===== src/rtl/poly_mult_pkg.sv =====
// -----------------------------------------------------------------------------
// poly_mult_pkg
// Purpose : shared types and helpers for the tiled polynomial multiplier
//           scheduler: the scheduler FSM state enum and tile-count helpers.
// Ports   : none (package)
// -----------------------------------------------------------------------------
package poly_mult_pkg;

   // Scheduler phases: wait for start, hand out tile pairs, wait for the
   // multiplier to return every outstanding result, then pulse done.
   typedef enum logic [1:0] {
      IDLE  = 2'd0,
      ISSUE = 2'd1,
      DRAIN = 2'd2,
      DONE  = 2'd3
   } sched_state_t;

   // Number of tiles a polynomial of `width` coefficients splits into.
   function automatic int tile_count(input int width, input int tile);
      return width / tile;
   endfunction

   // Index width for n tiles; a single tile still gets a 1-bit index.
   function automatic int idx_width(input int n);
      return (n > 1) ? $clog2(n) : 1;
   endfunction

endpackage


===== src/rtl/poly_tag_fifo.sv =====
// -----------------------------------------------------------------------------
// poly_tag_fifo
// Purpose : small synchronous FIFO holding the C-offset tag of every tile pair
//           handed to the multiplier, so results can be labelled in order.
// Ports   : clk        - clock, rising edge
//           rst        - synchronous active-low reset (clears pointers only)
//           push       - write push_data this cycle (ignored when full)
//           push_data  - tag to store
//           pop        - discard the head entry this cycle (ignored when empty)
//           head       - oldest stored tag, combinational
//           full/empty - occupancy flags
// -----------------------------------------------------------------------------
module poly_tag_fifo #(
   parameter int DEPTH = 4,
   parameter int WIDTH = 8
) (
   input  logic             clk,
   input  logic             rst,
   input  logic             push,
   input  logic [WIDTH-1:0] push_data,
   input  logic             pop,
   output logic [WIDTH-1:0] head,
   output logic             full,
   output logic             empty
);

   localparam int PW = $clog2(DEPTH);

   logic [WIDTH-1:0] mem [DEPTH];
   logic [PW:0]      wr_ptr;
   logic [PW:0]      rd_ptr;
   logic             do_push;
   logic             do_pop;

   // Pointers carry one extra wrap bit so full and empty can be told apart
   // when the slot bits match.
   assign empty   = (wr_ptr == rd_ptr);
   assign full    = (wr_ptr[PW] != rd_ptr[PW]) && (wr_ptr[PW-1:0] == rd_ptr[PW-1:0]);
   assign do_push = push && !full;
   assign do_pop  = pop && !empty;
   assign head    = mem[rd_ptr[PW-1:0]];

   // Pointer bookkeeping; storage itself needs no reset because empty
   // guards every read of it.
   always_ff @(posedge clk) begin
      if (!rst) begin
         wr_ptr <= '0;
         rd_ptr <= '0;
      end else begin
         if (do_push) wr_ptr <= wr_ptr + (PW+1)'(1);
         if (do_pop)  rd_ptr <= rd_ptr + (PW+1)'(1);
      end
   end

   // Tag storage write port.
   always_ff @(posedge clk) begin
      if (do_push) mem[wr_ptr[PW-1:0]] <= push_data;
   end

endmodule


===== src/rtl/poly_tile_scheduler.sv =====
// -----------------------------------------------------------------------------
// poly_tile_scheduler
// Purpose : walks every (A tile, B tile) pair of a full polynomial product,
//           issues them to a tile multiplier with a bounded number in flight,
//           and labels each returning result with its C coefficient offset.
// Ports   : clk, rst (sync active-low)
//           start / busy / done        - product-level handshake
//           issue_valid / issue_ready  - tile pair handoff to the multiplier
//           a_tile_idx / b_tile_idx    - tile-memory read indices of the pair
//           result_valid               - multiplier produced a result
//           retire / out_base          - result retired at this C offset
//           err                        - sticky: result with nothing in flight
//           cycle_count                - busy-cycle performance counter
// Build option: define POLY_SCHED_PERF_CNT_EN to enable cycle_count; without
//           it cycle_count is tied to 0.
// -----------------------------------------------------------------------------
module poly_tile_scheduler
   import poly_mult_pkg::*;
#(
   parameter int POLY_A_WIDTH      = 16,
   parameter int POLY_B_WIDTH      = 16,
   parameter int POLY_A_TILE_WIDTH = 4,
   parameter int POLY_B_TILE_WIDTH = 4,
   parameter int MAX_INFLIGHT      = 4
) (
   input  logic clk,
   input  logic rst,
   input  logic start,
   output logic busy,
   output logic done,
   output logic issue_valid,
   input  logic issue_ready,
   output logic [idx_width(tile_count(POLY_A_WIDTH, POLY_A_TILE_WIDTH))-1:0] a_tile_idx,
   output logic [idx_width(tile_count(POLY_B_WIDTH, POLY_B_TILE_WIDTH))-1:0] b_tile_idx,
   input  logic result_valid,
   output logic [$clog2(POLY_A_WIDTH+POLY_B_WIDTH)-1:0] out_base,
   output logic retire,
   output logic err,
   output logic [31:0] cycle_count
);

   localparam int NA     = tile_count(POLY_A_WIDTH, POLY_A_TILE_WIDTH);
   localparam int NB     = tile_count(POLY_B_WIDTH, POLY_B_TILE_WIDTH);
   localparam int IA_W   = idx_width(NA);
   localparam int IB_W   = idx_width(NB);
   localparam int BASE_W = $clog2(POLY_A_WIDTH + POLY_B_WIDTH);
   localparam int CW     = $clog2(MAX_INFLIGHT) + 1;

   sched_state_t      state;
   sched_state_t      next_state;
   logic [CW-1:0]     inflight;
   logic              accept;
   logic              pop_ok;
   logic              last_pair;
   logic              fifo_full;
   logic              fifo_empty;
   logic [BASE_W-1:0] base_next;

   assign accept    = issue_valid && issue_ready;
   assign pop_ok    = result_valid && !fifo_empty;
   assign retire    = pop_ok;
   assign last_pair = (a_tile_idx == IA_W'(NA-1)) && (b_tile_idx == IB_W'(NB-1));
   assign base_next = BASE_W'(a_tile_idx) * BASE_W'(POLY_A_TILE_WIDTH)
                    + BASE_W'(b_tile_idx) * BASE_W'(POLY_B_TILE_WIDTH);

   // State register.
   always_ff @(posedge clk) begin
      if (!rst) state <= IDLE;
      else      state <= next_state;
   end

   // Next-state logic; start outside IDLE falls through and is ignored.
   always_comb begin
      next_state = state;
      case (state)
         IDLE:    if (start) next_state = ISSUE;
         ISSUE:   if (accept && last_pair) next_state = DRAIN;
         DRAIN:   if (inflight == '0) next_state = DONE;
         DONE:    next_state = IDLE;
         default: next_state = IDLE;
      endcase
   end

   // Outputs decoded from the state; issue is throttled by the in-flight cap.
   always_comb begin
      busy        = 1'b0;
      done        = 1'b0;
      issue_valid = 1'b0;
      case (state)
         ISSUE: begin
            busy        = 1'b1;
            issue_valid = (inflight < CW'(MAX_INFLIGHT)) && !fifo_full;
         end
         DRAIN:   busy = 1'b1;
         DONE:    done = 1'b1;
         default: ;
      endcase
   end

   // Pair walker: A index runs fastest, B index steps when A wraps.
   always_ff @(posedge clk) begin
      if (!rst || (state == IDLE && start)) begin
         a_tile_idx <= '0;
         b_tile_idx <= '0;
      end else if (accept) begin
         if (a_tile_idx == IA_W'(NA-1)) begin
            a_tile_idx <= '0;
            b_tile_idx <= (b_tile_idx == IB_W'(NB-1)) ? '0 : b_tile_idx + IB_W'(1);
         end else begin
            a_tile_idx <= a_tile_idx + IA_W'(1);
         end
      end
   end

   // In-flight count; a simultaneous accept and retire cancel out.
   always_ff @(posedge clk) begin
      if (!rst) begin
         inflight <= '0;
      end else begin
         case ({accept, pop_ok})
            2'b10:   inflight <= inflight + CW'(1);
            2'b01:   inflight <= inflight - CW'(1);
            default: inflight <= inflight;
         endcase
      end
   end

   // A result with no outstanding tag means the multiplier and scheduler
   // disagree; latch it until reset.
   always_ff @(posedge clk) begin
      if (!rst)                          err <= 1'b0;
      else if (result_valid && fifo_empty) err <= 1'b1;
   end

   poly_tag_fifo #(
      .DEPTH (MAX_INFLIGHT),
      .WIDTH (BASE_W)
   ) u_tag_fifo (
      .clk       (clk),
      .rst       (rst),
      .push      (accept),
      .push_data (base_next),
      .pop       (pop_ok),
      .head      (out_base),
      .full      (fifo_full),
      .empty     (fifo_empty)
   );

`ifdef POLY_SCHED_PERF_CNT_EN
   logic [31:0] perf_cnt;

   // Counts busy cycles of the current product and holds once done.
   always_ff @(posedge clk) begin
      if (!rst)                        perf_cnt <= '0;
      else if (state == IDLE && start) perf_cnt <= '0;
      else if (busy)                   perf_cnt <= perf_cnt + 32'd1;
   end

   assign cycle_count = perf_cnt;
`else
   assign cycle_count = 32'd0;
`endif

endmodule


===== config.mk =====
export PLATFORM = ihp-sg13g2
export DESIGN_NAME = poly_tile_scheduler
export DESIGN_NICKNAME = d
export VERILOG_FILES = /design/src/rtl/poly_mult_pkg.sv /design/src/rtl/poly_tag_fifo.sv /design/src/rtl/poly_tile_scheduler.sv
export SDC_FILE = /design/constraint.sdc
export NUM_CORES = 1
export LEC_CHECK = 0
export BUFFER_PORTS_ARGS = -buffer_cell sg13g2_buf_1
export CAP_MARGIN = 20
export CORE_UTILIZATION = 50
export CTS_BUF_LIST = sg13g2_buf_16
export DETAILED_ROUTE_END_ITERATION = 16
export PLACE_DENSITY = 0.76
export SLEW_MARGIN = 40
export SYNTH_ARGS = -nofsm -noshare
export SYNTH_HDL_FRONTEND = slang
export SYNTH_SLANG_ARGS = --single-unit

===== constraint.sdc =====
create_clock -name clk -period 1.4 [get_ports clk]
set_input_delay 0.28 -clock clk [delete_from_list [all_inputs] [get_ports clk]]
set_output_delay 0.28 -clock clk [all_outputs]
set_load 0.01 [all_outputs]

== After elaboration in Yosys (flattened, before gate mapping) ==
Memory sizes are Yosys's and may differ from the RTL's. A register that Yosys moved wholly into a read port is not among the register bits.
Cells that the tools add are included.

* Add/subtract/negate cells: 7
* Magnitude comparators: 1
* Equal/unequal tests: 13
* Multiplexer cells: 14
* Reduce and logical (&&, ||, !) cells: 20

{| class="wikitable"
|+ Operators with widths
! cell !! number
|-
| $mux 2 || 7
|-
| $eq 2x2->1 const B || 5
|-
| $logic_and 1x1->1 || 10
|-
| $add 3x1->3 const B || 3
|-
| $pmux 2 s4 || 1
|-
| $ne 2x2->1 const B || 3
|-
| $pmux 3 s2 || 1
|-
| $add 4x4->5 || 1
|-
| $mux 1 || 5
|-
| $add 2x1->2 const B || 2
|-
| $eq 2x1->1 const B || 2
|-
| $eq 3x3->1 || 1
|-
| $logic_not 1->1 || 3
|-
| $logic_not 3->1 || 1
|-
| $lt 3x3->1 const B || 1
|-
| $reduce_and 3->1 || 1
|-
| $sub 3x1->3 const B || 1
|-
| $eq 2x2->1 || 1
|-
| $logic_not 2->1 || 1
|-
| $reduce_and 2->1 || 1
|-
| $reduce_bool 2->1 || 1
|-
| $reduce_or 2->1 || 1
|-
| $logic_or 1x1->1 || 1
|-
| $ne 1x1->1 || 1
|}

* Register bits: 16
* Memory bits (writable): 20
* Bits of input ports: 5
* Word-level logic and storage cells: 63
* Memories kept: 1

{| class="wikitable"
|+ Memories
! memory !! depth !! width !! rd ports !! clocked after memory_dff !! write ports !! RTL line !! source
|-
| u_tag_fifo.mem || 4 || 5 || 1 || 1 || 1 || poly_tag_fifo.sv:29 || <nowiki>logic [WIDTH-1:0] mem [DEPTH];</nowiki>
|}

== Longest topological paths before layout ==
Gate-level depths: netlist (run 1).

* Depth in word-level cells: 9
* Depth in mapped cells: 7
* Mapped depth without buffers: 5

== Modules after synthesis ==
From an unflattened synthesis (run 1), not the netlist that was laid out.

* Cells, all modules: 198
* Area total of the unflattened synthesis: 3,723.1 µm²

{| class="wikitable"
|+ Modules (own cells, without submodules)
! module !! times used !! cells each !! area an instance (µm²) !! seq. area each (µm²)
|-
| poly_tag_fifo || 1 || 96 || 2,353.3 || 1,371.7
|-
| poly_tile_scheduler || 1 || 102 || 1,369.9 || 489.9
|}

== Worst setup path after synthesis (run 1) ==
Ideal clock, no wire load.

* Path kind: flip-flop to flip-flop
* From: register u_tag_fifo.wr_ptr[0]
* To: memory u_tag_fifo.mem[1][2] (netlist bit)
* Library setup time: 0.122 ns
* Data arrival time: 1.044 ns
* Data required time: 1.278 ns
* Setup slack: 0.234 ns
* Stages on the path, launching flop included: 7
* Clock period less this slack: 1.166 ns
* Cell sequence: dfrbpq_1 xnor2_1 nand3_1 and2_1 buf_8 nand3b_1 mux2_1

* Word-level cells in the longest chain between the ends: 9

{| class="wikitable"
|+ Ends and longest elaborated chain
! element !! RTL line !! source
|-
| start: declaration || poly_tag_fifo.sv:30 || <nowiki>logic [PW:0] wr_ptr;</nowiki>
|-
| start signal: assignment || poly_tag_fifo.sv:50 || <nowiki>if (do_push) wr_ptr <= wr_ptr + (PW+1)'(1);</nowiki>
|-
| $eq 2x2->1 || poly_tag_fifo.sv:38 || <nowiki>assign full = (wr_ptr[PW] != rd_ptr[PW]) && (wr_ptr[PW-1:0] == rd_ptr[PW-1:0]);</nowiki>
|-
| $logic_and 1x1->1 || poly_tag_fifo.sv:38 ||
|-
| $logic_not 1->1 || poly_tag_fifo.sv:39, poly_tile_scheduler.sv:92 ||
|-
| $logic_and 1x1->1 || poly_tile_scheduler.sv:92 || <nowiki>issue_valid = (inflight < CW'(MAX_INFLIGHT)) && !fifo_full;</nowiki>
|-
| $mux 1 || poly_tile_scheduler.sv:89 || <nowiki>case (state)</nowiki>
|-
| $logic_and 1x1->1 || poly_tile_scheduler.sv:59 || <nowiki>assign accept = issue_valid && issue_ready;</nowiki>
|-
| $logic_and 1x1->1 || poly_tag_fifo.sv:39 || <nowiki>assign do_push = push && !full;</nowiki>
|-
| $mux 1 || poly_tag_fifo.sv:57 || <nowiki>if (do_push) mem[wr_ptr[PW-1:0]] <= push_data;</nowiki>
|-
| $mux 1 (not written as such) || poly_tag_fifo.sv:57 ||
|-
| end: declaration || poly_tag_fifo.sv:29 ||
|}

Several ways; a longest one is shown, not always the timed one.

== Worst setup path in the final report (run 1) ==
* From: register u_tag_fifo.rd_ptr[0]
* To: output port issue_valid

* Word-level cells in the longest chain between the ends: 5

{| class="wikitable"
|+ Ends and longest elaborated chain
! element !! RTL line !! source
|-
| start: declaration || poly_tag_fifo.sv:31 || <nowiki>logic [PW:0] rd_ptr;</nowiki>
|-
| start signal: assignment || poly_tag_fifo.sv:51 || <nowiki>if (do_pop) rd_ptr <= rd_ptr + (PW+1)'(1);</nowiki>
|-
| $eq 2x2->1 || poly_tag_fifo.sv:38 ||
|-
| $logic_and 1x1->1 || poly_tag_fifo.sv:38 ||
|-
| $logic_not 1->1 || poly_tile_scheduler.sv:92 ||
|-
| $logic_and 1x1->1 || poly_tile_scheduler.sv:92 ||
|-
| $mux 1 || poly_tile_scheduler.sv:89 ||
|-
| end: declaration || poly_tile_scheduler.sv:31 || <nowiki>output logic issue_valid,</nowiki>
|}

No other way between the ends.

==> results of run 1 <==
worst register-to-register path, stage delays in order, from the launching register on:
cell and delay [ns]:
dfrbpq_1 0.21, xnor2_1 0.17, nand3_1 0.14, nand2_1 0.13
nor3_1 0.30, mux2_1 0.23
through the flow:
step	power [mW]	utilization [%]	std cells	hold slack, ns	cell area (µm²)
after detailed placement	1.50	57.6	227	0.286	3410
after CTS	2.76	64.7	238	0.292	3820
after global placement	1.50	57.6	227	0.275	3410
final	2.75	65.3	243	0.288	3860
after global routing	2.83	65.3	243	0.318	3860
after floorplan	1.47	-	241	0.287	3540
flip-flops by register name, indices dropped and copies added, names as in the netlist, named ones only:
name,count
u_tag_fifo.wr_ptr,3
b_tile_idx,2
err,1
inflight,3
u_tag_fifo.mem,12
a_tile_idx,2
state,2
u_tag_fifo.rd_ptr,3
logic make-up after synthesis:
kind of cell           Yosys count
AO/OA/AOI/OAI                   16
AND/OR/NAND/NOR                 55
XOR/XNOR                        15
other                            2
flip-flops                      30
multiplexers                    19
buffers and inverters           42
metal layers:
| metal | track usage [%] | up-vias | share of wire [%] |
|---|---|---|---|
| Metal4 | 0 | 0 | 1.1 |
| Metal2 | 14.4 | 496 | 56 |
| Metal5 | 0 | - | 0 |
| Metal1 | - | 666 | - |
| Metal3 | 8.59 | 12 | 43 |
worst max-delay path by stage:
stage                                 to  slack, ns  cells past startpoint
CTS                          issue_valid       0.04                      4
detailed placement  u_tag_fifo.mem[0][4]       0.03                      6
floorplan           u_tag_fifo.mem[1][2]       0.23                      6
finish                       issue_valid       0.09                      4
global placement    u_tag_fifo.mem[0][4]       0.04                      6
global route                 issue_valid      -0.02                      4
where the power goes:
group / switching (mW) / total [mW] / internal [mW]
registers: 0.0332 / 1.26 / 1.23
logic: 0.126 / 0.243 / 0.117
clock network: 0.309 / 1.24 / 0.935
final cells by class:
| class | count | area, µm² | share of cell area, % |
|---|---|---|---|
| clock buffer | 9 | 408 | 10.6 |
| timing repair buffer | 29 | 210 | 5.45 |
| inverter | 4 | 21.8 | 0.564 |
| tie | 64 | 464 | 12.0 |
| clock inverter | 2 | 10.9 | 0.282 |
| sequential | 30 | 1470 | 38.1 |
| multi-input combinational | 105 | 1280 | 33.0 |
repair_timing:
item / in CTS / in global routing
endpoints found under the setup margin: 0 / 8
setup buffers: 0 / 5
hold buffers: 0 / 0
layout by cell type (no fill, tap or decap), types with 6 or more instances in the layout:
| cell type | netlist | layout |
|---|---|---|
| tielo | 1 | 34 |
| a21oi_1 | 6 | 6 |
| buf_16 | 0 | 9 |
| xor2_1 | 8 | 8 |
| nor2_1 | 14 | 14 |
| inv_1 | 4 | 6 |
| and2_1 | 10 | 10 |
| tiehi | 1 | 30 |
| buf_1 | 36 | 29 |
| xnor2_1 | 7 | 7 |
| o21ai_1 | 8 | 8 |
| mux2_1 | 16 | 16 |
| dfrbpq_1 | 30 | 30 |
==> run summary, run 1 <==
Routed Antenna Nets: 0
Max FO, Critical Path: 5
Layout area overhead: 25.0%
hold path depth: 2
relative slew slack: 86.6%
WS Path Type: flip-flop to output port
Synth cell types: 27
Worst-Margin Slew: 0.337 ns
Inserted Clock Buffers: 9
die width: 114 µm
top post-synthesis cells by area: dfrbpq_1, mux2_1, buf_1
Congestion Overflow GR: 0
top-count cell post-synth: buf_1
Worst setup EP type: output port
Final setup violation count: 0
compound-gate portion of the synthesized area: 4.87%
wl on Metal2: 2.82 mm
post-cts resize count: 0
register area share after synthesis: 47.6%
DR vias/cell: 4.83
Total Neg Setup Slack: 0 ns
final worst-path setup slack: 0.0882 ns
largest net degree at the start of global routing: 9
Maximum Capacitance Violations: 0
# fillers: 291
yosys warns: 1
Taps Inserted: 0
Placer Congestion: 0.486
Yosys top cell area share: 47.6%
post-synthesis cell area: 0.00309 mm²
setup slack at placement: 0.0338 ns
max-fanout violation count: 0
mux share of post-synthesis cell area: 13.1%
Die ar.: 0.0129 mm²
minimum clock period: 1.31 ns
Crit path arrival time: 1.03 ns
# H-tree levels: 3
WHS Endpoint: err
router iterations before antenna repair: 4
fin crit share: 93.7%
flop2flop setup slack: 0.10 ns
# clock sinks: 30
Pwr per Cell Area: 711 mW/mm²
fmax: 762 MHz
Metal4 WL post-DR: 57 µm
Root Buffer: buf_16
Hold Startpoint: err
post-DP HPWL: 4.00 mm
port bufs: 16
ANT cells: 0
CTS tree: done
Worst VDD drop: 0.00644 V
Final Net Count: 248
Clock Skew: 0.00433 ns
Worst R2R Path Depth: 5
Core Region: 0.00591 mm²
slowest CP cell: nand3_1
Leak: 150 nW
Critical R2R Launch: u_tag_fifo.rd_ptr[0]
clock transition at the registers of the reported paths: 0.02 ns
Worst Setup SP: u_tag_fifo.rd_ptr[0]
#FFs+latches synth: 30
WL Metal3: 2.18 mm
largest family of logic cells by synthesized area: simple AND/OR/NAND/NOR gates
worst hold path type: flip-flop to flip-flop
Startpoint Class: flip-flop
final WL: 5.06 mm
first-pass GRT wire length: 7.73 mm
DRC: 0
simple-gate share of the synthesized area: 16.3%
CP bufs+invs: 1
initial antenna violation count: 0
top_reg_cell synth: dfrbpq_1
status: complete, no violations
CP cell instances: xnor2_1 > nand3_1 > and3_1 > buf_1
Mean Syn Cell Area: 17.3 µm²
Clk Latency, worst-skew pair: 0.16 ns
I/O pins: 51
number of global-route vias before repair: 1313
maximum clock path buffer count: 2
total track usage: 5.59%
Final Hold Viols: 0
top cells by count, synth: buf_1, dfrbpq_1, mux2_1, nor2_1, and2_1
routed via count: 1174
WP data required: 1.12 ns
row count: 20
Crit path max-delay family: simple AND/OR/NAND/NOR gates
XOR/XNOR Fraction of Synth Area: 7.05%
Starting Density: 52.2%
Post-Synthesis Cells: 179
post-synth top area cell: dfrbpq_1
Slew Viols, Final: 0
share of cells above drive strength 1: 4.12%
Worst R2R End: u_tag_fifo.mem[0][4]
Die Y: 114 µm
CP max stage delay: 0.24 ns
Initial DRC Count: 54
per-cell routed wire length: 20.8 µm
(Power assumes the default switching activity.)
==> run 2: changes to the inputs <==
--- a/config.mk
+++ b/config.mk
@@ -7,10 +7,10 @@
 export LEC_CHECK = 0
 export BUFFER_PORTS_ARGS = -buffer_cell sg13g2_buf_1
 export CAP_MARGIN = 20
-export CORE_UTILIZATION = 50
+export CORE_UTILIZATION = 40
 export CTS_BUF_LIST = sg13g2_buf_16
 export DETAILED_ROUTE_END_ITERATION = 16
-export PLACE_DENSITY = 0.76
+export PLACE_DENSITY = 0.63
 export SLEW_MARGIN = 40
 export SYNTH_ARGS = -nofsm -noshare
 export SYNTH_HDL_FRONTEND = slang
==> run summary, run 2 (synthesized netlist as in run 1, its figures left out) <==
Placer Congestion: 0.508
Largest register FFs: 12
status: complete, no violations
Worst-Margin Slew: 0.275 ns
Clk Latency, worst-skew pair: 0.16 ns
wl on Metal2: 2.84 mm
Startpoint Class: flip-flop
WS Path Type: flip-flop to output port
Final Net Count: 250
final worst-path setup slack: 0.0934 ns
commonest non-fill, non-tap cell in the layout: tielo
DR vias/cell: 4.73
Congestion Overflow GR: 0
largest net degree at the start of global routing: 9
Root Buffer: buf_16
fin crit share: 93.3%
Hold-fix buffers, CTS: 0
combinational fraction of design power: 8.8%
Worst R2R End: u_tag_fifo.mem[3][2]
Layout area overhead: 25.4%
port bufs: 16
Metal4 WL post-DR: 34 µm
per-cell routed wire length: 20.8 µm
Critical R2R Launch: u_tag_fifo.wr_ptr[2]
# clock sinks: 30
Worst Setup EP: issue_valid
Clock Skew: 0.00189 ns
I/O pins: 51
Die ar.: 0.0151 mm²
Taps Inserted: 0
commonest non-fill, non-tap cells in the layout: tielo, buf_1, dfrbpq_1, tiehi, mux2_1
worst hold path type: flip-flop to flip-flop
initial antenna violation count: 0
ANT cells: 0
number of global-route vias before repair: 1219
Final Core Density: 53.3%
flop2flop setup slack: 0.14 ns
clock network fraction of total power: 45.5%
router iterations before antenna repair: 2
Initial DRC Count: 52
final WL: 5.10 mm
Max FO, Critical Path: 5
Starting Density: 42.5%
post-DP HPWL: 3.98 mm
CTS tree: done
fmax: 765 MHz
Final Hold Viols: 0
Reg power frac: 45.7%
die width: 123 µm
Leak: 231 nW
relative slew slack: 89.0%
Pwr per Cell Area: 712 mW/mm²
# H-tree levels: 3
P_sw: 0.476 mW
Worst VDD drop: 0.00321 V
Die Y: 123 µm
row count: 22
Worst Setup SP: u_tag_fifo.wr_ptr[2]
WP data required: 1.12 ns
clock transition at the registers of the reported paths: 0.02 ns
total track usage: 4.88%
routed via count: 1158
Internal: 2.28 mW
DRC: 0
Worst setup EP type: output port
max-fanout violation count: 0
share of cells above drive strength 1: 4.08%
minimum clock period: 1.31 ns
Routed Antenna Nets: 0
setup slack at placement: 0.0742 ns
Final setup violation count: 0
Hold Startpoint: err
Core Region: 0.00726 mm²
Slew Viols, Final: 0
Net Sw Frac: 17.3%
maximum clock path buffer count: 2
Worst R2R Path Depth: 6
Inserted Clock Buffers: 9
WL Metal3: 2.22 mm
Maximum Capacitance Violations: 0
first-pass GRT wire length: 8.06 mm
total power: 2.76 mW
Crit path arrival time: 1.03 ns
[run 2: worst max-delay path: stages, from the launching register on]
cell      delay, ns
dfrbpq_1       0.19
xor2_1         0.21
nand3_1        0.23
and3_1         0.14
buf_1          0.09
[run 2: power groups by stage]
stage,Sequential (mW),Clock [mW],Combinational [mW]
global route,1.27,1.31,0.275
detailed placement,1.27,0,0.232
CTS,1.26,1.27,0.233
global placement,1.27,0,0.231
finish,1.26,1.25,0.244
floorplan,1.26,0,0.213
[run 2: per-layer routing]
layer   vias to the layer above  share of wire [%]  global-route usage (%)
Metal1                      667                  -                       -
Metal2                      482                 56                    11.8
Metal3                        9                 44                    8.15
Metal4                        0               0.67                       0
Metal5                        -                  0                       0
[run 2: repair_timing]
item | CTS | global route
endpoints found under the hold margin | 0 | 0
resized for setup | 0 | 0
setup endpoints to repair | 0 | 16
setup buffers | 0 | 6
[run 2: worst min-delay path by stage]
stage / depth (start not counted) / endpoint / slack [ns]
3_5_place_dp: 2 / err / 0.29
4_1_cts: 2 / err / 0.29
3_3_place_gp: 2 / err / 0.28
6_report: 2 / err / 0.29
5_1_grt: 2 / err / 0.32
2_1_floorplan: 2 / err / 0.29
[run 2: through the flow]
step / setup TNS, ns / area, µm² / hold slack (ns) / std cells
2_1_floorplan: 0 / 3540 / 0.287 / 241
3_3_place_gp: 0 / 3410 / 0.278 / 228
3_5_place_dp: 0 / 3410 / 0.288 / 228
4_1_cts: 0 / 3830 / 0.294 / 239
5_1_grt: -0.00229 / 3880 / 0.317 / 245
6_report: 0 / 3880 / 0.287 / 245
[run 2: layout make-up]
class                      count  area [µm²]
clock inverter                 2        10.9
multi-input combinational    105        1280
tie                           64         464
fill                         413        3390
sequential                    30        1470
clock buffer                   9         408
timing repair buffer          31         225
inverter                       4        21.8
